--- src/rtl/sram_bist_pkg.sv ---
// Shared types and per-element constant table for the March C- BIST sequencer.
package sram_bist_pkg;

  typedef enum logic [2:0] {E0, E1, E2, E3, E4, E5} elem_t;
  typedef enum logic {OP_R, OP_W} op_t;
  typedef enum logic [1:0] {IDLE, RUN, DRAIN, DONE} state_t;

  // Every two-op element is (read, write) at the same address.
  localparam op_t SECOND_OP = OP_W;

  typedef struct packed {
    logic two_op;   // element has a read followed by a write
    op_t  first_op; // operation issued at phase 0
    logic rd_inv;   // read expects ~BG
    logic wr_inv;   // write stores ~BG
    logic down;     // address runs from the top word downwards
  } elem_cfg_t;

  function automatic elem_cfg_t elem_cfg(elem_t e);
    elem_cfg_t c;
    c = '{two_op: 1'b0, first_op: OP_R, rd_inv: 1'b0, wr_inv: 1'b0, down: 1'b0};
    unique case (e)
      E0:      c = '{two_op: 1'b0, first_op: OP_W, rd_inv: 1'b0, wr_inv: 1'b0, down: 1'b0};
      E1:      c = '{two_op: 1'b1, first_op: OP_R, rd_inv: 1'b0, wr_inv: 1'b1, down: 1'b0};
      E2:      c = '{two_op: 1'b1, first_op: OP_R, rd_inv: 1'b1, wr_inv: 1'b0, down: 1'b0};
      E3:      c = '{two_op: 1'b1, first_op: OP_R, rd_inv: 1'b0, wr_inv: 1'b1, down: 1'b1};
      E4:      c = '{two_op: 1'b1, first_op: OP_R, rd_inv: 1'b1, wr_inv: 1'b0, down: 1'b1};
      E5:      c = '{two_op: 1'b0, first_op: OP_R, rd_inv: 1'b0, wr_inv: 1'b0, down: 1'b0};
      default: c = '{two_op: 1'b0, first_op: OP_R, rd_inv: 1'b0, wr_inv: 1'b0, down: 1'b0};
    endcase
    return c;
  endfunction

endpackage

--- src/rtl/sram_bist_march_ctrl_if.sv ---
// BIST-side pin bundle between the sequencer (master) and the SRAM macro (slave).
interface sram_bist_march_ctrl_if #(
  parameter int unsigned ADDR_W = 8,
  parameter int unsigned DATA_W = 8
);
  logic              bist_en;
  logic              bist_men;
  logic              bist_wen;
  logic              bist_ren;
  logic [ADDR_W-1:0] bist_addr;
  logic [DATA_W-1:0] bist_din;
  logic [DATA_W-1:0] bist_bm;
  logic [DATA_W-1:0] sram_dout;

  modport master (
    output bist_en, bist_men, bist_wen, bist_ren, bist_addr, bist_din, bist_bm,
    input  sram_dout
  );

  modport slave (
    input  bist_en, bist_men, bist_wen, bist_ren, bist_addr, bist_din, bist_bm,
    output sram_dout
  );
endinterface

--- src/rtl/sram_bist_cmp.sv ---
// One-stage read-compare pipeline with first-fail capture and saturating error count.
module sram_bist_cmp
  import sram_bist_pkg::*;
#(
  parameter int unsigned ADDR_W = 8,
  parameter int unsigned DATA_W = 8
) (
  input  logic              clk,
  input  logic              rst_n,
  input  logic              clear,     // new test accepted
  input  logic              flush,     // abort: drop anything in flight
  input  logic              rd_valid,  // read on the bus this cycle
  input  logic [DATA_W-1:0] rd_exp,
  input  logic [ADDR_W-1:0] rd_addr,
  input  elem_t             rd_elem,
  input  logic [DATA_W-1:0] sram_dout,
  output logic [7:0]        err_cnt,
  output logic [ADDR_W-1:0] fail_addr,
  output logic [2:0]        fail_elem,
  output logic [DATA_W-1:0] fail_data
);

  logic              pend_q;
  logic [DATA_W-1:0] exp_q;
  logic [ADDR_W-1:0] paddr_q;
  elem_t             pelem_q;
  logic              mismatch;

  logic [7:0]        err_cnt_q;
  logic [ADDR_W-1:0] fail_addr_q;
  logic [2:0]        fail_elem_q;
  logic [DATA_W-1:0] fail_data_q;

  // Carry the read's expectation one cycle to line up with DOUT.
  always_ff @(posedge clk or negedge rst_n) begin
    if (!rst_n) begin
      pend_q  <= 1'b0;
      exp_q   <= '0;
      paddr_q <= '0;
      pelem_q <= E0;
    end else begin
      pend_q  <= rd_valid && !flush && !clear;
      exp_q   <= rd_exp;
      paddr_q <= rd_addr;
      pelem_q <= rd_elem;
    end
  end

  assign mismatch = pend_q && !flush && (sram_dout != exp_q);

  // Count mismatches; capture diagnostics only for the first one.
  always_ff @(posedge clk or negedge rst_n) begin
    if (!rst_n) begin
      err_cnt_q   <= '0;
      fail_addr_q <= '0;
      fail_elem_q <= '0;
      fail_data_q <= '0;
    end else if (clear) begin
      err_cnt_q   <= '0;
      fail_addr_q <= '0;
      fail_elem_q <= '0;
      fail_data_q <= '0;
    end else if (mismatch) begin
      if (err_cnt_q != 8'hFF) err_cnt_q <= err_cnt_q + 8'd1;
      if (err_cnt_q == 8'h00) begin
        fail_addr_q <= paddr_q;
        fail_elem_q <= pelem_q;
        fail_data_q <= sram_dout;
      end
    end
  end

  assign err_cnt   = err_cnt_q;
  assign fail_addr = fail_addr_q;
  assign fail_elem = fail_elem_q;
  assign fail_data = fail_data_q;

endmodule

--- src/rtl/sram_bist_march_ctrl.sv ---
// March C- BIST sequencer: FSM plus element/address counters driving the macro BIST port.
module sram_bist_march_ctrl
  import sram_bist_pkg::*;
#(
  parameter int unsigned     ADDR_W = 8,
  parameter int unsigned     DATA_W = 8,
  parameter logic [DATA_W-1:0] BG   = '0
) (
  input  logic                   clk,
  input  logic                   rst_n,
  input  logic                   start,
  input  logic                   abort,
  sram_bist_march_ctrl_if.master mem,
  output logic                   busy,
  output logic                   done,
  output logic                   pass,
  output logic [7:0]             err_cnt,
  output logic [ADDR_W-1:0]      fail_addr,
  output logic [2:0]             fail_elem,
  output logic [DATA_W-1:0]      fail_data
);

  localparam logic [ADDR_W-1:0] TopAddr = {ADDR_W{1'b1}};

  state_t            state_q, state_d;
  elem_t             elem_q, elem_d;
  logic [ADDR_W-1:0] addr_q, addr_d;
  logic              phase_q, phase_d;
  logic              start_acc;
  elem_cfg_t         cfg_q, cfg_d;
  op_t               op_d;

  logic              en_q, men_q, wen_q, ren_q;
  logic              en_d, men_d, wen_d, ren_d;
  logic [ADDR_W-1:0] baddr_q, baddr_d;
  logic [DATA_W-1:0] din_q, din_d, bm_q, bm_d;
  logic              pass_q;

  assign cfg_q = elem_cfg(elem_q);

  // Next-state: walk phase, then address, then element; abort always wins.
  always_comb begin
    state_d   = state_q;
    elem_d    = elem_q;
    addr_d    = addr_q;
    phase_d   = phase_q;
    start_acc = 1'b0;
    unique case (state_q)
      IDLE: begin
        if (start && !abort) begin
          start_acc = 1'b1;
          state_d   = RUN;
          elem_d    = E0;
          addr_d    = '0;
          phase_d   = 1'b0;
        end
      end
      RUN: begin
        if (!phase_q && cfg_q.two_op) begin
          phase_d = 1'b1;
        end else begin
          phase_d = 1'b0;
          if (addr_q == (cfg_q.down ? '0 : TopAddr)) begin
            if (elem_q == E5) begin
              state_d = DRAIN;
            end else begin
              elem_d = elem_t'(elem_q + 3'd1);
              addr_d = elem_cfg(elem_d).down ? TopAddr : '0;
            end
          end else begin
            addr_d = cfg_q.down ? addr_q - 1'b1 : addr_q + 1'b1;
          end
        end
      end
      DRAIN:   state_d = DONE;
      DONE:    state_d = IDLE;
      default: state_d = IDLE;
    endcase
    if (abort) state_d = IDLE;
  end

  // Bus values for the operation that will be on the pins next cycle.
  always_comb begin
    cfg_d   = elem_cfg(elem_d);
    op_d    = phase_d ? SECOND_OP : cfg_d.first_op;
    men_d   = (state_d == RUN);
    en_d    = men_d || (state_d == DRAIN);
    wen_d   = men_d && (op_d == OP_W);
    ren_d   = men_d && (op_d == OP_R);
    din_d   = wen_d ? (cfg_d.wr_inv ? ~BG : BG) : '0;
    bm_d    = men_d ? '1 : '0;
    baddr_d = men_d ? addr_d : '0;
  end

  // FSM, counters and registered BIST pins.
  always_ff @(posedge clk or negedge rst_n) begin
    if (!rst_n) begin
      state_q <= IDLE;
      elem_q  <= E0;
      addr_q  <= '0;
      phase_q <= 1'b0;
      en_q    <= 1'b0;
      men_q   <= 1'b0;
      wen_q   <= 1'b0;
      ren_q   <= 1'b0;
      baddr_q <= '0;
      din_q   <= '0;
      bm_q    <= '0;
    end else begin
      state_q <= state_d;
      elem_q  <= elem_d;
      addr_q  <= addr_d;
      phase_q <= phase_d;
      en_q    <= en_d;
      men_q   <= men_d;
      wen_q   <= wen_d;
      ren_q   <= ren_d;
      baddr_q <= baddr_d;
      din_q   <= din_d;
      bm_q    <= bm_d;
    end
  end

  // Verdict is latched on leaving DONE and held until the next accepted start.
  always_ff @(posedge clk or negedge rst_n) begin
    if (!rst_n) begin
      pass_q <= 1'b0;
    end else if (start_acc) begin
      pass_q <= 1'b0;
    end else if (state_q == DONE && !abort) begin
      pass_q <= (err_cnt == 8'h00);
    end
  end

  sram_bist_cmp #(
    .ADDR_W (ADDR_W),
    .DATA_W (DATA_W)
  ) u_cmp (
    .clk       (clk),
    .rst_n     (rst_n),
    .clear     (start_acc),
    .flush     (abort),
    .rd_valid  (ren_q),
    .rd_exp    (cfg_q.rd_inv ? ~BG : BG),
    .rd_addr   (baddr_q),
    .rd_elem   (elem_q),
    .sram_dout (mem.sram_dout),
    .err_cnt   (err_cnt),
    .fail_addr (fail_addr),
    .fail_elem (fail_elem),
    .fail_data (fail_data)
  );

  assign mem.bist_en   = en_q;
  assign mem.bist_men  = men_q;
  assign mem.bist_wen  = wen_q;
  assign mem.bist_ren  = ren_q;
  assign mem.bist_addr = baddr_q;
  assign mem.bist_din  = din_q;
  assign mem.bist_bm   = bm_q;

  assign busy = (state_q == RUN) || (state_q == DRAIN);
  assign done = (state_q == DONE);
  assign pass = pass_q;

endmodule

--- src/flat_wrapper.sv ---
// flat-port wrapper written by rule: the top's interface ports become plain ports
module sram_bist_march_ctrl_flat import sram_bist_pkg::*;
#(
  parameter int unsigned     ADDR_W = 8,
  parameter int unsigned     DATA_W = 8,
  parameter logic [DATA_W-1:0] BG   = '0
)
  (clk, rst_n, start, abort, busy, done, pass, err_cnt, fail_addr, fail_elem, fail_data, mem_bist_en, mem_bist_men, mem_bist_wen, mem_bist_ren, mem_bist_addr, mem_bist_din, mem_bist_bm, mem_sram_dout);
  sram_bist_march_ctrl_if #(.ADDR_W(ADDR_W), .DATA_W(DATA_W)) mem_i ();
  input  logic clk;
  input  logic rst_n;
  input  logic start;
  input  logic abort;
  output logic busy;
  output logic done;
  output logic pass;
  output logic [7:0] err_cnt;
  output logic [ADDR_W-1:0] fail_addr;
  output logic [2:0] fail_elem;
  output logic [DATA_W-1:0] fail_data;
  output wire logic [$bits(mem_i.bist_en)-1:0] mem_bist_en;
  output wire logic [$bits(mem_i.bist_men)-1:0] mem_bist_men;
  output wire logic [$bits(mem_i.bist_wen)-1:0] mem_bist_wen;
  output wire logic [$bits(mem_i.bist_ren)-1:0] mem_bist_ren;
  output wire logic [$bits(mem_i.bist_addr)-1:0] mem_bist_addr;
  output wire logic [$bits(mem_i.bist_din)-1:0] mem_bist_din;
  output wire logic [$bits(mem_i.bist_bm)-1:0] mem_bist_bm;
  input wire logic [$bits(mem_i.sram_dout)-1:0] mem_sram_dout;
  assign mem_bist_en = mem_i.bist_en;
  assign mem_bist_men = mem_i.bist_men;
  assign mem_bist_wen = mem_i.bist_wen;
  assign mem_bist_ren = mem_i.bist_ren;
  assign mem_bist_addr = mem_i.bist_addr;
  assign mem_bist_din = mem_i.bist_din;
  assign mem_bist_bm = mem_i.bist_bm;
  assign mem_i.sram_dout = mem_sram_dout;
  sram_bist_march_ctrl #(.ADDR_W(ADDR_W), .DATA_W(DATA_W), .BG(BG)) u_core (.clk(clk), .rst_n(rst_n), .start(start), .abort(abort), .mem(mem_i), .busy(busy), .done(done), .pass(pass), .err_cnt(err_cnt), .fail_addr(fail_addr), .fail_elem(fail_elem), .fail_data(fail_data));
endmodule
--- config.mk ---
export PLATFORM = asap7
export DESIGN_NAME = sram_bist_march_ctrl_flat
export DESIGN_NICKNAME = d
export VERILOG_FILES = /design/src/rtl/sram_bist_pkg.sv /design/src/rtl/sram_bist_march_ctrl_if.sv /design/src/rtl/sram_bist_cmp.sv /design/src/rtl/sram_bist_march_ctrl.sv /design/src/flat_wrapper.sv
export SDC_FILE = /design/constraint.sdc
export NUM_CORES = 1
export LEC_CHECK = 0
export BUFFER_PORTS_ARGS = -buffer_cell BUFx4_ASAP7_75t_R
export CAP_MARGIN = 15
export CORE_AREA = 0.8 0.8 12.5 12.7
export CORNER = BC
export DETAILED_ROUTE_END_ITERATION = 16
export DIE_AREA = 0 0 13.3 13.5
export PLACE_DENSITY = 0.58
export SYNTH_ARGS = -nofsm -noshare
export SYNTH_HDL_FRONTEND = slang
export SYNTH_SLANG_ARGS = --single-unit
--- constraint.sdc ---
# times in ps, capacitances in fF
create_clock -name clk -period 309 [get_ports clk]
set_input_delay 30.9 -clock clk [delete_from_list [all_inputs] [get_ports clk]]
set_output_delay 30.9 -clock clk [all_outputs]
set_load 1 [all_outputs]
## Word level (Yosys, flattened, before mapping)

Cells that the tools add are included.

- Output and inout bits: 58
- Logic and storage cells: 122
- Bits of input ports: 12
- Bits in registers: 90

- Equal/unequal tests: 21
- Add/sub/neg operators: 4
- Mux-type cells: 51
- Reduce and logical (&&, ||, !) cells: 25
- Bitwise gates (word level): 1

Operator list:

| operator | count |
|---|---|
| 2-to-1 mux 8 bit | 21 |
| case mux 5 bit (5 select lines) | 1 |
| 2-to-1 mux 3 bit | 7 |
| case mux 4 bit (5 select lines) | 1 |
| == test 3 x 2 -> 1 bit, second input constant | 6 |
| adder 8 x 1 -> 8 bit, second input constant | 2 |
| case mux 8 bit (2 select lines) | 1 |
| == test 3 bit, second input constant | 4 |
| 2-to-1 mux 1 bit | 11 |
| 2-to-1 mux 2 bit | 5 |
| == test 3 x 1 -> 1 bit, second input constant | 3 |
| logical AND 1 bit | 9 |
| logical NOT 3 bit | 3 |
| == test 8 bit | 1 |
| logical NOT 8 bit | 1 |
| inequality test 8 bit | 1 |
| inequality test 8 bit, second input constant | 1 |
| case mux 2 bit (4 select lines) | 1 |
| nonzero test 2 bit | 4 |
| subtractor 8 x 1 -> 8 bit, second input constant | 1 |
| == test 2 bit, second input constant | 3 |
| case mux 3 bit (2 select lines) | 1 |
| case mux 1 bit (5 select lines) | 1 |
| == test 2 x 1 -> 1 bit, second input constant | 2 |
| 7 further kinds | 11 |

## Longest topological paths before layout

Gate-level depths: netlist (run 1).

- Depth in word-level cells: 13
- Gate-level depth with buffers: 11
- Depth with buffers taken out: 10

## Modules after synthesis

From an unflattened synthesis (run 1), not the netlist that was laid out.

- Cells, all modules: 430
- Area, all modules: 62.198 um^2

Modules (own cells, without submodules):

| module | cells each | instances | area each (um^2) |
|---|---|---|---|
| sram_bist_cmp | 193 | 1 | 31.580 |
| sram_bist_march_ctrl | 237 | 1 | 30.618 |

## Least setup slack after synthesis (run 1)

No wires, ideal clock.

- Path type: flip-flop to flip-flop
- Start: reg u_core.elem_q[1]
- End: reg u_core.baddr_q[7], in the netlist u_core.mem.bist_addr[7]
- Data arrival time: 271.6 ps
- Buffers on the path: 1
- Period minus slack after synthesis: 286.3 ps
- Cell stages (with the launch flop): 12
- Setup slack: 22.7 ps
- Required time: 294.3 ps
- Library setup time: 14.7 ps
- Path through: DFFASRHQNx1 -> BUFx6f -> NAND2x2 -> OR2x4 -> NAND2x1 -> FAx1 -> AND5x1 -> OA211x2 -> AO31x2 -> XNOR2x2 -> AO221x1 -> AND2x2

- Cells in the longest elaborated chain, start to end: 13
- Elaborated cells on any way between the ends: 34

RTL lines:

| element | RTL line | RTL |
|---|---|---|
| start, declared | sram_bist_march_ctrl.sv:26 | `elem_t elem_q, elem_d;` |
| start signal, assigned | sram_bist_march_ctrl.sv:111 | `elem_q <= elem_d;` |
| adder 3 x 1 -> 3 bit | sram_bist_march_ctrl.sv:67 | `elem_d = elem_t'(elem_q + 3'd1);` |
| == test 3 bit (tied with other cells) | sram_bist_pkg.sv:22 | `unique case (e)` |
| case mux 1 bit (5 select lines) | sram_bist_pkg.sv:22 |  |
| 2-to-1 mux 1 bit | sram_bist_march_ctrl.sv:64 | `if (elem_q == E5) begin` |
| 2-to-1 mux 1 bit | sram_bist_march_ctrl.sv:63 | `if (addr_q == (cfg_q.down ? '0 : TopAddr)) begin` |
| 2-to-1 mux 1 bit | sram_bist_march_ctrl.sv:59 | `if (!phase_q && cfg_q.two_op) begin` |
| 2-to-1 mux 1 bit | sram_bist_march_ctrl.sv:48 | `unique case (state_q)` |
| 2-to-1 mux 8 bit | sram_bist_march_ctrl.sv:68 | `addr_d = elem_cfg(elem_d).down ? TopAddr : '0;` |
| 2-to-1 mux 8 bit | sram_bist_march_ctrl.sv:64 |  |
| 2-to-1 mux 8 bit | sram_bist_march_ctrl.sv:63 |  |
| 2-to-1 mux 8 bit * | sram_bist_march_ctrl.sv:59 |  |
| case mux 8 bit (2 select lines) * | sram_bist_march_ctrl.sv:48 |  |
| via u_core.addr_d[7] | sram_bist_march_ctrl.sv:27 | `logic [ADDR_W-1:0] addr_q, addr_d;` |
| 2-to-1 mux 8 bit * | sram_bist_march_ctrl.sv:92 | `baddr_d = men_d ? addr_d : '0;` |
| via u_core.baddr_d[7] | sram_bist_march_ctrl.sv:35 | `logic [ADDR_W-1:0] baddr_q, baddr_d;` |
| end signal, assigned | sram_bist_march_ctrl.sv:118 | `baddr_q <= baddr_d;` |
| end, declared | sram_bist_march_ctrl.sv:35 |  |

The timed path passes the listed nets; every way through them passes the cells marked *. The select of a mux whose other input is x is not followed.
A chain may end at the register's enable or synchronous reset.

## Worst setup path in the final report (run 1)

Ends and elaborated chain as after synthesis.

==> impl_metrics.yaml, run 1 <==
sta:
  worst_pin_slew_ps: 187
  rsz0062_at_grt: "no"
  finalCriticalPeriod_ps: 284
  fin_skew_ps: 4.61
  period_share_pct: 91.9
  final.setup.tns_ps: 0
  max_slew_margin_pct: 41.4
  max_freq_ghz: 3.52
  finalMaxSlewViolations: 0
  setup_viol: 0
  hold_viol_final: 0
yosys:
  synth_top_flop_cell: "DFFASRHQNx1"
  seq_area_frac_synth_pct: 48.6
  synth_fa_ha_area_share_pct: 0.385
  synthXorXnorAreaFrac_pct: 1.81
  synth-simple-area-share_pct: 20.1
  synth_compound_area_share_pct: 18.9
  syn_area_um2: 53.1
  ys_types: 44
  ys_ff_latch: 68
  synth_warnings: 1
  synth_comb_area_leader: "simple AND/OR/NAND/NOR gates"
  postSynthCellCount: 362
  avgSynthCellArea_um2: 0.147
  async_flop_share_pct: 100
power_and_ir_drop:
  leakagePower_nw: 32.7
  ir_worst_vdd_v: 0.00257
  powerDensity_mw_per_mm2: 9060
clocking:
  cts_resized: 0
  cts_setup_buffers: 0
  clk_latency_ps: 48
  cts_tree: "done"
  cts_made_buffers: 9
  h-tree-depth: 3
  clock-sinks: 68
  clkTransAtPathRegs_ps: 18
  cts_root_buffer: "BUFx4"
  clk_path_buf_depth: 2
  ctsHoldBuffers: 7
cells_and_area:
  layout.nets: 506
  final_util_pct: 47.5
  diodes: 0
  area_growth_pct: 24.1
  drive_above_1_share_pct: 34.1
  fillers: 735
outcome:
  outcome: "completed"
route:
  wl_um: 992
  dr_total_vias: 3683
  ant_nets: 0
  avgViaCountPerCell: 6.28
  drt_pre_antenna_iters: 4
  drc: 0
  drt_iter0_markers: 99
  wl_per_cell_um: 1.69
placed_design:
  globalplace.congestion: 0.545
  port_buffers: 69
  dpl.hpwl_um: 762
floorplanning:
  start_util_pct: 38.3
  die_area_um2: 180
  chipHeight_um: 13.5
  die_w_um: 13.3
  coreArea_um2: 139
  num_rows: 44
  io_pins: 70
global_routing:
  grt_pass1_wl_um: 1620
  grt_use_total_pct: 7.10
  grt_max_degree: 69
  grt_pass1_vias: 3425
  overflow: 0
critical_path:
  cp-start-kind: "flop"
  crit_required_ps: 344
  crit_path_max_fanout: 6
  crit_type: "reg -> reg"
  ff2ff_setup_slack_ps: 25
  cp-end-kind: "flop"
  arrival_ps: 318
min_path:
  hold_path_class: "in -> async"
run:
  drv_cap: 0
## cells in the mapped netlist, types with 8 or more instances
library cell / instances / area [um^2]
AND2x2: 13 / 1.14
NAND2x1: 22 / 1.92
DFFASRHQNx1: 68 / 25.8
OAI22x1: 12 / 1.75
AO22x1: 9 / 1.18
NOR2x1: 11 / 0.962
AO21x1: 12 / 1.05
OA21x2: 17 / 1.74
OA211x2: 9 / 1.05
INVx1: 61 / 2.67
OR3x1: 13 / 1.14
BUFx2: 26 / 1.90
OR2x2: 8 / 0.700
AND3x1: 17 / 1.49
## sequential cells by signal, summed over array words and instances, names as in the netlist
signal and cells:
u_core.u_cmp.err_cnt 8, u_core.mem.bist_ren 1, u_core.u_cmp.fail_elem 3, u_core.phase_q 1, u_core.addr_q 8, u_core.mem.bist_en 1
u_core.mem.bist_wen 1, u_core.u_cmp.paddr_q 8, u_core.mem.bist_bm 1, u_core.pass 1, u_core.u_cmp.exp_q 1, u_core.u_cmp.fail_data 8
u_core.u_cmp.pelem_q 3, u_core.mem.bist_din 1, u_core.u_cmp.pend_q 1, u_core.elem_q 3, u_core.state_q 2, u_core.mem.bist_addr 8
u_core.u_cmp.fail_addr 8
## path summary, 6_finish.rpt
| path | startpoint | to | cells past startpoint |
|---|---|---|---|
| hold / removal | rst_n | u_core.addr_q[2]$_DFF_PN0_ | 2 |
| hold reg to reg | u_core.mem.bist_addr[7]$_DFF_PN0_ | u_core.u_cmp.paddr_q[7]$_DFF_PN0_ | 1 |
| setup / recovery | u_core.elem_q[1]$_DFF_PN0_ | u_core.mem.bist_addr[7]$_DFF_PN0_ | 10 |
| max in group asynchronous | rst_n | u_core.u_cmp.fail_data[0]$_DFFE_PN0P_ | 2 |
| setup reg to reg | u_core.elem_q[1]$_DFF_PN0_ | u_core.mem.bist_addr[7]$_DFF_PN0_ | 10 |
| min in group clk | abort | u_core.state_q[1]$_DFF_PN0_ | 3 |
## layout by cell type, fill, tap and decap left out, drive strengths merged, types with 9 or more instances in the layout
cell type,n
NAND2,26
DFFASRHQN,68
BUF,94
TIEHI,68
OAI22,12
AO22,9
AND3,17
NOR2,13
AND2,14
OA211,9
OR2,9
AO21,12
INV,69
OR3,13
OA21,17
## power breakdown
part / switching [W] / total [W] / leakage [nW] / internal, W
combinational: 0.0000713 / 0.000134 / 24.5 / 0.0000630
clock: 0.000132 / 0.000237 / 1.34 / 0.000105
sequential: 0.0000154 / 0.000226 / 6.89 / 0.000211
total: 0.000218 / 0.000597 / 32.7 / 0.000379
## stage by stage
| stage | hold slack (ps) | std cells | total power [W] | setup slack [ps] | instance area [um^2] |
|---|---|---|---|---|---|
| after floorplan | 14.0 | 429 | 0.000333 | 22.7 | 56.0 |
| after global placement | 33.8 | 560 | 0.000365 | 32.7 | 63.5 |
| after detailed placement | 34.2 | 560 | 0.000364 | 27.5 | 63.5 |
| after CTS | 0.793 | 583 | 0.000602 | 23.8 | 65.7 |
| final | 2.96 | 586 | 0.000597 | 25.1 | 65.9 |
| after global routing | 3.95 | 586 | 0.000622 | 15.4 | 65.9 |
## layout make-up
type,instances,area (um^2),area share [%]
repair buffers,84,8.21,12.5
flip-flops and latches,68,25.8,39.1
well taps,88,2.57,3.89
clock inverters,6,0.554,0.841
clock buffers,10,1.15,1.75
tie cells,68,2.97,4.51
inverters,63,2.78,4.23
multi-input cells,199,21.9,33.2
## critical path, cell delays in order, from the launching register on
cell and delay (ps):
DFFASRHQNx1 58, NAND2x2 22, OR2x4 27, NAND2x1 14
FAx1 23, AND5x1 32, OA211x2 21, AO31x2 18
XNOR2x2 20, AO221x1 19, AND2x2 16
## cells by family (layout without fill, tap and decap cells)
group,count (synthesis),in the layout
xor+xnor,6,6
compound gates,81,81
fa+ha+maj,1,1
buf+inv,94,163
flops,68,68
simple gates,111,111
other cells,1,68
## routing by layer
layer | vias to the layer above | GRT usage, % | share of wire, % | wire, um
M1 | 1398 | - | - | -
M2 | 2052 | 15.7 | 39 | 390
M3 | 178 | 13.9 | 49 | 488
M4 | 55 | 2.53 | 7.0 | 69
M5 | 0 | 2.79 | 4.3 | 43
M6 | 0 | 0 | 0 | 0
M7 | - | 0 | 0 | 0
Power figures use the tool's default switching activity.
==> run 2, diff against run 1 <==
--- a/config.mk
+++ b/config.mk
@@ -11,7 +11,6 @@
 export CORNER = BC
 export DETAILED_ROUTE_END_ITERATION = 16
 export DIE_AREA = 0 0 13.3 13.5
-export PLACE_DENSITY = 0.58
 export SYNTH_ARGS = -nofsm -noshare
 export SYNTH_HDL_FRONTEND = slang
 export SYNTH_SLANG_ARGS = --single-unit
==> run 2 against run 1 <==
Routed wire length rose by 0.50%. Critical path depth did not move. Total power rose by 0.15%. Sequential share of layout area rose by 0.078 points. Cell count fell by 0.34%. Count of clock-buffer cells in the layout rose by 3. Clock skew fell by 1.7 ps. Largest power group unchanged. Highest routed layer unchanged.
==> impl_metrics.yaml, run 2 (synthesized netlist as in run 1, its figures left out) <==
placed_design:
  placedCellCount: 561
  port_buffers: 69
  pre_cts_ws_ps: 28.6
  dpl.hpwl_um: 759
  globalplace.congestion: 0.546
route:
  ant_nets: 0
  wl_um: 997
  drt_iter0_markers: 76
  drc: 0
  dr_total_vias: 3667
  wl_per_cell_um: 1.71
  drt_pre_antenna_iters: 4
  avgViaCountPerCell: 6.28
power_and_ir_drop:
  ir_worst_vdd_v: 0.00243
  intPower_w: 0.000393
  powerDensity_mw_per_mm2: 9100
  clkPwrFrac_pct: 39.6
  p_sw_share_pct: 34.3
  seq_power_share_pct: 38.0
  leakagePower_nw: 32.7
  p_sw_w: 0.000205
  pwr-share-comb_pct: 22.5
cells_and_area:
  multi_input_area_um2: 21.9
  final_cell_mix: "BUFx4 (78), DFFASRHQNx1 (68), TIEHIx1 (68)"
  area_growth_pct: 23.9
  regArea_um2: 25.8
  fillers: 761
  mostFrequentLayoutCell: "BUFx4"
  drive_above_1_share_pct: 33.9
  stdcell_count: 584
  diodes: 0
  layout.nets: 504
critical_path:
  arrival_ps: 316
  crit_path_max_fanout: 6
  cp-start-kind: "flop"
  crit_type: "reg -> reg"
  cp-end-kind: "flop"
  cpPeakStageDelay_ps: 57
  ff2ff_setup_slack_ps: 26
  crit_required_ps: 342
  slowest_stage: "DFFASRHQNx1"
  cp_cell_sequence: "NAND2x2 -> OR2x4 -> NAND2x1 -> FAx1 -> AND5x1 -> OA211x2 -> AO31x2 -> XNOR2x2 -> AO221x1 -> AND2x2"
sta:
  whs_ps: 1.97
  setup_viol: 0
  final.setup.tns_ps: 0
  final.setup.worst_slack_ps: 26.2
  worst_pin_slew_ps: 137
  fin_skew_ps: 2.92
  finalCriticalPeriod_ps: 283
  period_share_pct: 91.5
  max_slew_margin_pct: 57.2
  finalMaxSlewViolations: 0
  max_freq_ghz: 3.54
  hold_viol_final: 0
  rsz0062_at_grt: "no"
floorplanning:
  die_w_um: 13.3
  num_rows: 44
  io_pins: 70
  chipHeight_um: 13.5
  start_util_pct: 38.3
  coreArea_um2: 139
  die_area_um2: 180
clocking:
  ctsHoldBuffers: 1
  clock-sinks: 68
  cts_setup_buffers: 0
  cts_resized: 0
  cts_root_buffer: "BUFx4"
  clk_path_buf_depth: 2
  cts_made_buffers: 9
  h-tree-depth: 3
  clkTransAtPathRegs_ps: 16
  cts_tree: "done"
  clk_latency_ps: 47
global_routing:
  grt_max_degree: 69
  overflow: 0
  grt_pass1_vias: 3418
  grt_pass1_wl_um: 1620
  grt_use_total_pct: 7.12
outcome:
  outcome: "completed"
run:
  drv_cap: 0
min_path:
  hold_path_class: "in -> async"
[run 2: changes by cell type in the layout (fill, tap and decap cells not counted)]
cell / previous run / this run
BUFx2: 10 / 9
BUFx3: 5 / 6
BUFx8: 0 / 1
INVx4: 0 / 1
INVx5: 4 / 0
[run 2: final timing paths]
path | start | end | depth (start not counted)
min in group clk | mem_sram_dout[6] | u_core.u_cmp.fail_data[6]$_DFFE_PN0P_ | 2
max in group asynchronous | rst_n | u_core.u_cmp.fail_data[0]$_DFFE_PN0P_ | 1
worst min-delay path | rst_n | u_core.addr_q[5]$_DFF_PN0_ | 1
worst min register to register | u_core.mem.bist_addr[2]$_DFF_PN0_ | u_core.u_cmp.paddr_q[2]$_DFF_PN0_ | 1
worst max register to register | u_core.elem_q[1]$_DFF_PN0_ | u_core.mem.bist_addr[7]$_DFF_PN0_ | 10
worst max-delay path | u_core.elem_q[1]$_DFF_PN0_ | u_core.mem.bist_addr[7]$_DFF_PN0_ | 10
[run 2: cell type report]
| type | count | area share, % |
|---|---|---|
| repair buffers | 82 | 12.3 |
| inverters | 63 | 4.24 |
| multi-input cells | 199 | 33.3 |
| clock inverters | 3 | 0.355 |
| flip-flops and latches | 68 | 39.2 |
| tie cells | 68 | 4.52 |
| well taps | 88 | 3.90 |
| clock buffers | 13 | 2.24 |
[run 2: through the flow]
step | power [W] | area (um^2) | utilization [%]
floorplan | 0.000333 | 56.0 | -
global placement | 0.000365 | 63.5 | 45.9
detailed placement | 0.000365 | 63.5 | 45.9
CTS | 0.000602 | 65.3 | 47.1
global route | 0.000621 | 65.8 | 47.5
finish | 0.000598 | 65.8 | 47.5
[run 2: worst max-delay path: cells and delay by family, from the launching register on]
family / cells / cell delay (ps)
simple gates: 5 / 110
compound gates: 3 / 58
flops: 1 / 57
fa+ha+maj: 1 / 23
xor+xnor: 1 / 20
[run 2: power groups by stage]
| stage | combinational, W | sequential (W) | clock, W |
|---|---|---|---|
| 6_report | 0.000135 | 0.000227 | 0.000237 |
| 5_1_grt | 0.000142 | 0.000228 | 0.000252 |
| 4_1_cts | 0.000133 | 0.000227 | 0.000242 |
| 3_5_place_dp | 0.000133 | 0.000232 | 0 |
| 3_3_place_gp | 0.000133 | 0.000232 | 0 |
| 2_1_floorplan | 0.000104 | 0.000229 | 0 |
[run 2: routing by layer]
layer	vias up	GRT usage, %	wire length [um]
M1	1394	-	-
M2	2026	15.6	397
M6	0	0	0
M5	0	2.98	46
M4	63	2.68	76
M3	184	13.8	476
M7	-	0	0
==> run 3, diff against run 2 <==
--- a/config.mk
+++ b/config.mk
@@ -7,10 +7,10 @@
 export LEC_CHECK = 0
 export BUFFER_PORTS_ARGS = -buffer_cell BUFx4_ASAP7_75t_R
 export CAP_MARGIN = 15
-export CORE_AREA = 0.8 0.8 12.5 12.7
+export CORE_AREA = 0.8 0.8 14.3 11.1
 export CORNER = BC
 export DETAILED_ROUTE_END_ITERATION = 16
-export DIE_AREA = 0 0 13.3 13.5
+export DIE_AREA = 0 0 15.1 11.9
 export SYNTH_ARGS = -nofsm -noshare
 export SYNTH_HDL_FRONTEND = slang
 export SYNTH_SLANG_ARGS = --single-unit
==> run 3 against run 2 <==
Hold slack lost 5.4 ps. Cell count is 1.7% lower. Clock power decreased by 2%. The run now ends with hold timing unresolved. Combinational power about the same. Register-to-register slack got worse by 7 ps. Flip-flop and latch count is the same. Maximum frequency down 2.3%. Sequential power about the same. Critical endpoint unchanged. Routed wire length grew 4.7%. Non-clock buffer count is 2 higher.
==> impl_metrics.yaml, run 3 (synthesized netlist as in run 1, its figures left out) <==
cells_and_area:
  final_util_pct: 47.5
  layout.nets: 506
  mostFrequentLayoutCell: "BUFx4"
  final_cell_mix: "BUFx4 (78), DFFASRHQNx1 (68), TIEHIx1 (68)"
  drive_above_1_share_pct: 34.1
  diodes: 0
  fillers: 712
  area_growth_pct: 23.4
power_and_ir_drop:
  ir_worst_vdd_v: 0.00289
  leakagePower_nw: 32.8
  powerDensity_mw_per_mm2: 9080
floorplanning:
  coreArea_um2: 138
  die_area_um2: 180
  start_util_pct: 38.5
  chipHeight_um: 11.9
  die_w_um: 15.1
  num_rows: 38
  io_pins: 70
sta:
  period_share_pct: 93.7
  max_freq_ghz: 3.45
  hold_viol_final: 4
  finalMaxSlewViolations: 0
  final.setup.tns_ps: 0
  max_slew_margin_pct: 47.5
  fin_skew_ps: 3.13
  rsz0062_at_grt: "no"
  setup_viol: 0
  whs_ps: -3.45
  finalCriticalPeriod_ps: 290
  final.setup.worst_slack_ps: 19.4
  worst_pin_slew_ps: 168
global_routing:
  overflow: 0
  grt_pass1_wl_um: 1670
  grt_pass1_vias: 3336
  grt_max_degree: 69
  grt_use_total_pct: 7.40
critical_path:
  arrival_ps: 323
  cpPeakStageDelay_ps: 50
  crit_path_max_fanout: 10
  path_buf_inv: 2
  cp-start-kind: "flop"
  cp_cell_sequence: "BUFx3 -> NOR2x2 -> AND2x4 -> OR5x1 -> AO222x2 -> BUFx3 -> NOR2x1 -> AO221x1 -> AND2x2"
  crit_required_ps: 342
  crit_top_cell: "BUFx3"
  cp-end-kind: "flop"
  slowest_stage: "DFFASRHQNx1"
  path_delay_family: "simple AND/OR/NAND/NOR gates"
  crit_type: "reg -> reg"
clocking:
  cts_made_buffers: 9
  clk_path_buf_depth: 2
  clkTransAtPathRegs_ps: 17
  cts_tree: "done"
  h-tree-depth: 3
  clock-sinks: 68
  clk_latency_ps: 47
  cts_root_buffer: "BUFx4"
run:
  drv_cap: 0
route:
  avgViaCountPerCell: 6.46
  drt_pre_antenna_iters: 4
  drc: 0
  wl_um: 1040
  ant_nets: 0
  drt_iter0_markers: 99
  wl_per_cell_um: 1.82
  dr_total_vias: 3709
placed_design:
  pre_cts_ws_ps: 25.5
  port_buffers: 69
  globalplace.congestion: 0.577
  dpl.hpwl_um: 791
outcome:
  outcome: "complete, but fails checks"
  violations: "hold timing"
min_path:
  hold_path_class: "in -> async"
==> run 3: cell count changes in the layout (fill, tap and decap cells not counted), sizes merged <==
cell and change:
BUF +2
==> run 3: metrics by stage <==
stage / hold WS, ps / area, um^2 / std cells / power [W]
6_report: -3.45 / 65.5 / 574 / 0.000595
5_1_grt: 3.59 / 65.5 / 574 / 0.000618
4_1_cts: 0.0258 / 64.9 / 566 / 0.000596
3_5_place_dp: 33.8 / 63.2 / 549 / 0.000366
3_3_place_gp: 33.9 / 63.2 / 549 / 0.000365
2_1_floorplan: 14.0 / 56.0 / 429 / 0.000333
==> run 3: layout make-up <==
| class | count | area, um^2 | area share, % |
|---|---|---|---|
| Sequential cell | 68 | 25.8 | 39.4 |
| Tie cell | 68 | 2.97 | 4.54 |
| Multi-Input combinational cell | 199 | 21.9 | 33.4 |
| Inverter | 63 | 2.78 | 4.25 |
| Timing Repair Buffer | 84 | 8.22 | 12.6 |
| Clock buffer | 13 | 1.41 | 2.16 |
| Clock inverter | 3 | 0.248 | 0.378 |
| Tap cell | 76 | 2.22 | 3.38 |
==> run 3: report_power, final <==
group | switching [W] | total [W] | internal [W] | leakage (nW)
clock | 0.000119 | 0.000232 | 0.000112 | 1.26
combinational | 0.0000724 | 0.000135 | 0.0000628 | 24.6
sequential | 0.0000167 | 0.000228 | 0.000211 | 6.89
total | 0.000208 | 0.000595 | 0.000386 | 32.8
==> run 3: path summary, 6_finish.rpt <==
kind	startpoint	to	slack [ps]	cells past startpoint
worst max register to register	u_core.elem_q[1]$_DFF_PN0_	u_core.mem.bist_addr[7]$_DFF_PN0_	19	9
worst min-delay path	rst_n	u_core.u_cmp.err_cnt[6]$_DFFE_PN0P_	-3	1
worst max-delay path	u_core.elem_q[1]$_DFF_PN0_	u_core.mem.bist_addr[7]$_DFF_PN0_	19	9
min in group clk	abort	u_core.state_q[1]$_DFF_PN0_	7	3
max in group asynchronous	rst_n	u_core.u_cmp.fail_elem[0]$_DFFE_PN0P_	267	1
worst min register to register	u_core.mem.bist_addr[6]$_DFF_PN0_	u_core.u_cmp.paddr_q[6]$_DFF_PN0_	31	1
==> run 3: timing repair <==
action / in CTS / in global routing
hold endpoints to repair: 1 / 8
gates resized for setup: 0 / 0
setup buffers: 0 / 0
hold buffers: 1 / 8
==> run 3: per-layer routing <==
| layer | vias up | share of wire (%) | GRT usage, % | wire, um |
|---|---|---|---|---|
| M3 | 231 | 45 | 13.5 | 475 |
| M4 | 56 | 9.5 | 3.00 | 99 |
| M6 | 0 | 0 | 0 | 0 |
| M7 | - | 0 | 0 | 0 |
| M5 | 0 | 3.8 | 1.90 | 40 |
| M1 | 1398 | - | - | - |
| M2 | 2024 | 41 | 18.1 | 429 |
==> run 3: worst reg2reg max path, stage delays in order (launching register included) <==
cell	delay [ps]
DFFASRHQNx1	50
BUFx3	23
NOR2x2	13
AND2x4	21
OR5x1	41
AO222x2	43
BUFx3	24
NOR2x1	18
AO221x1	27
AND2x2	16
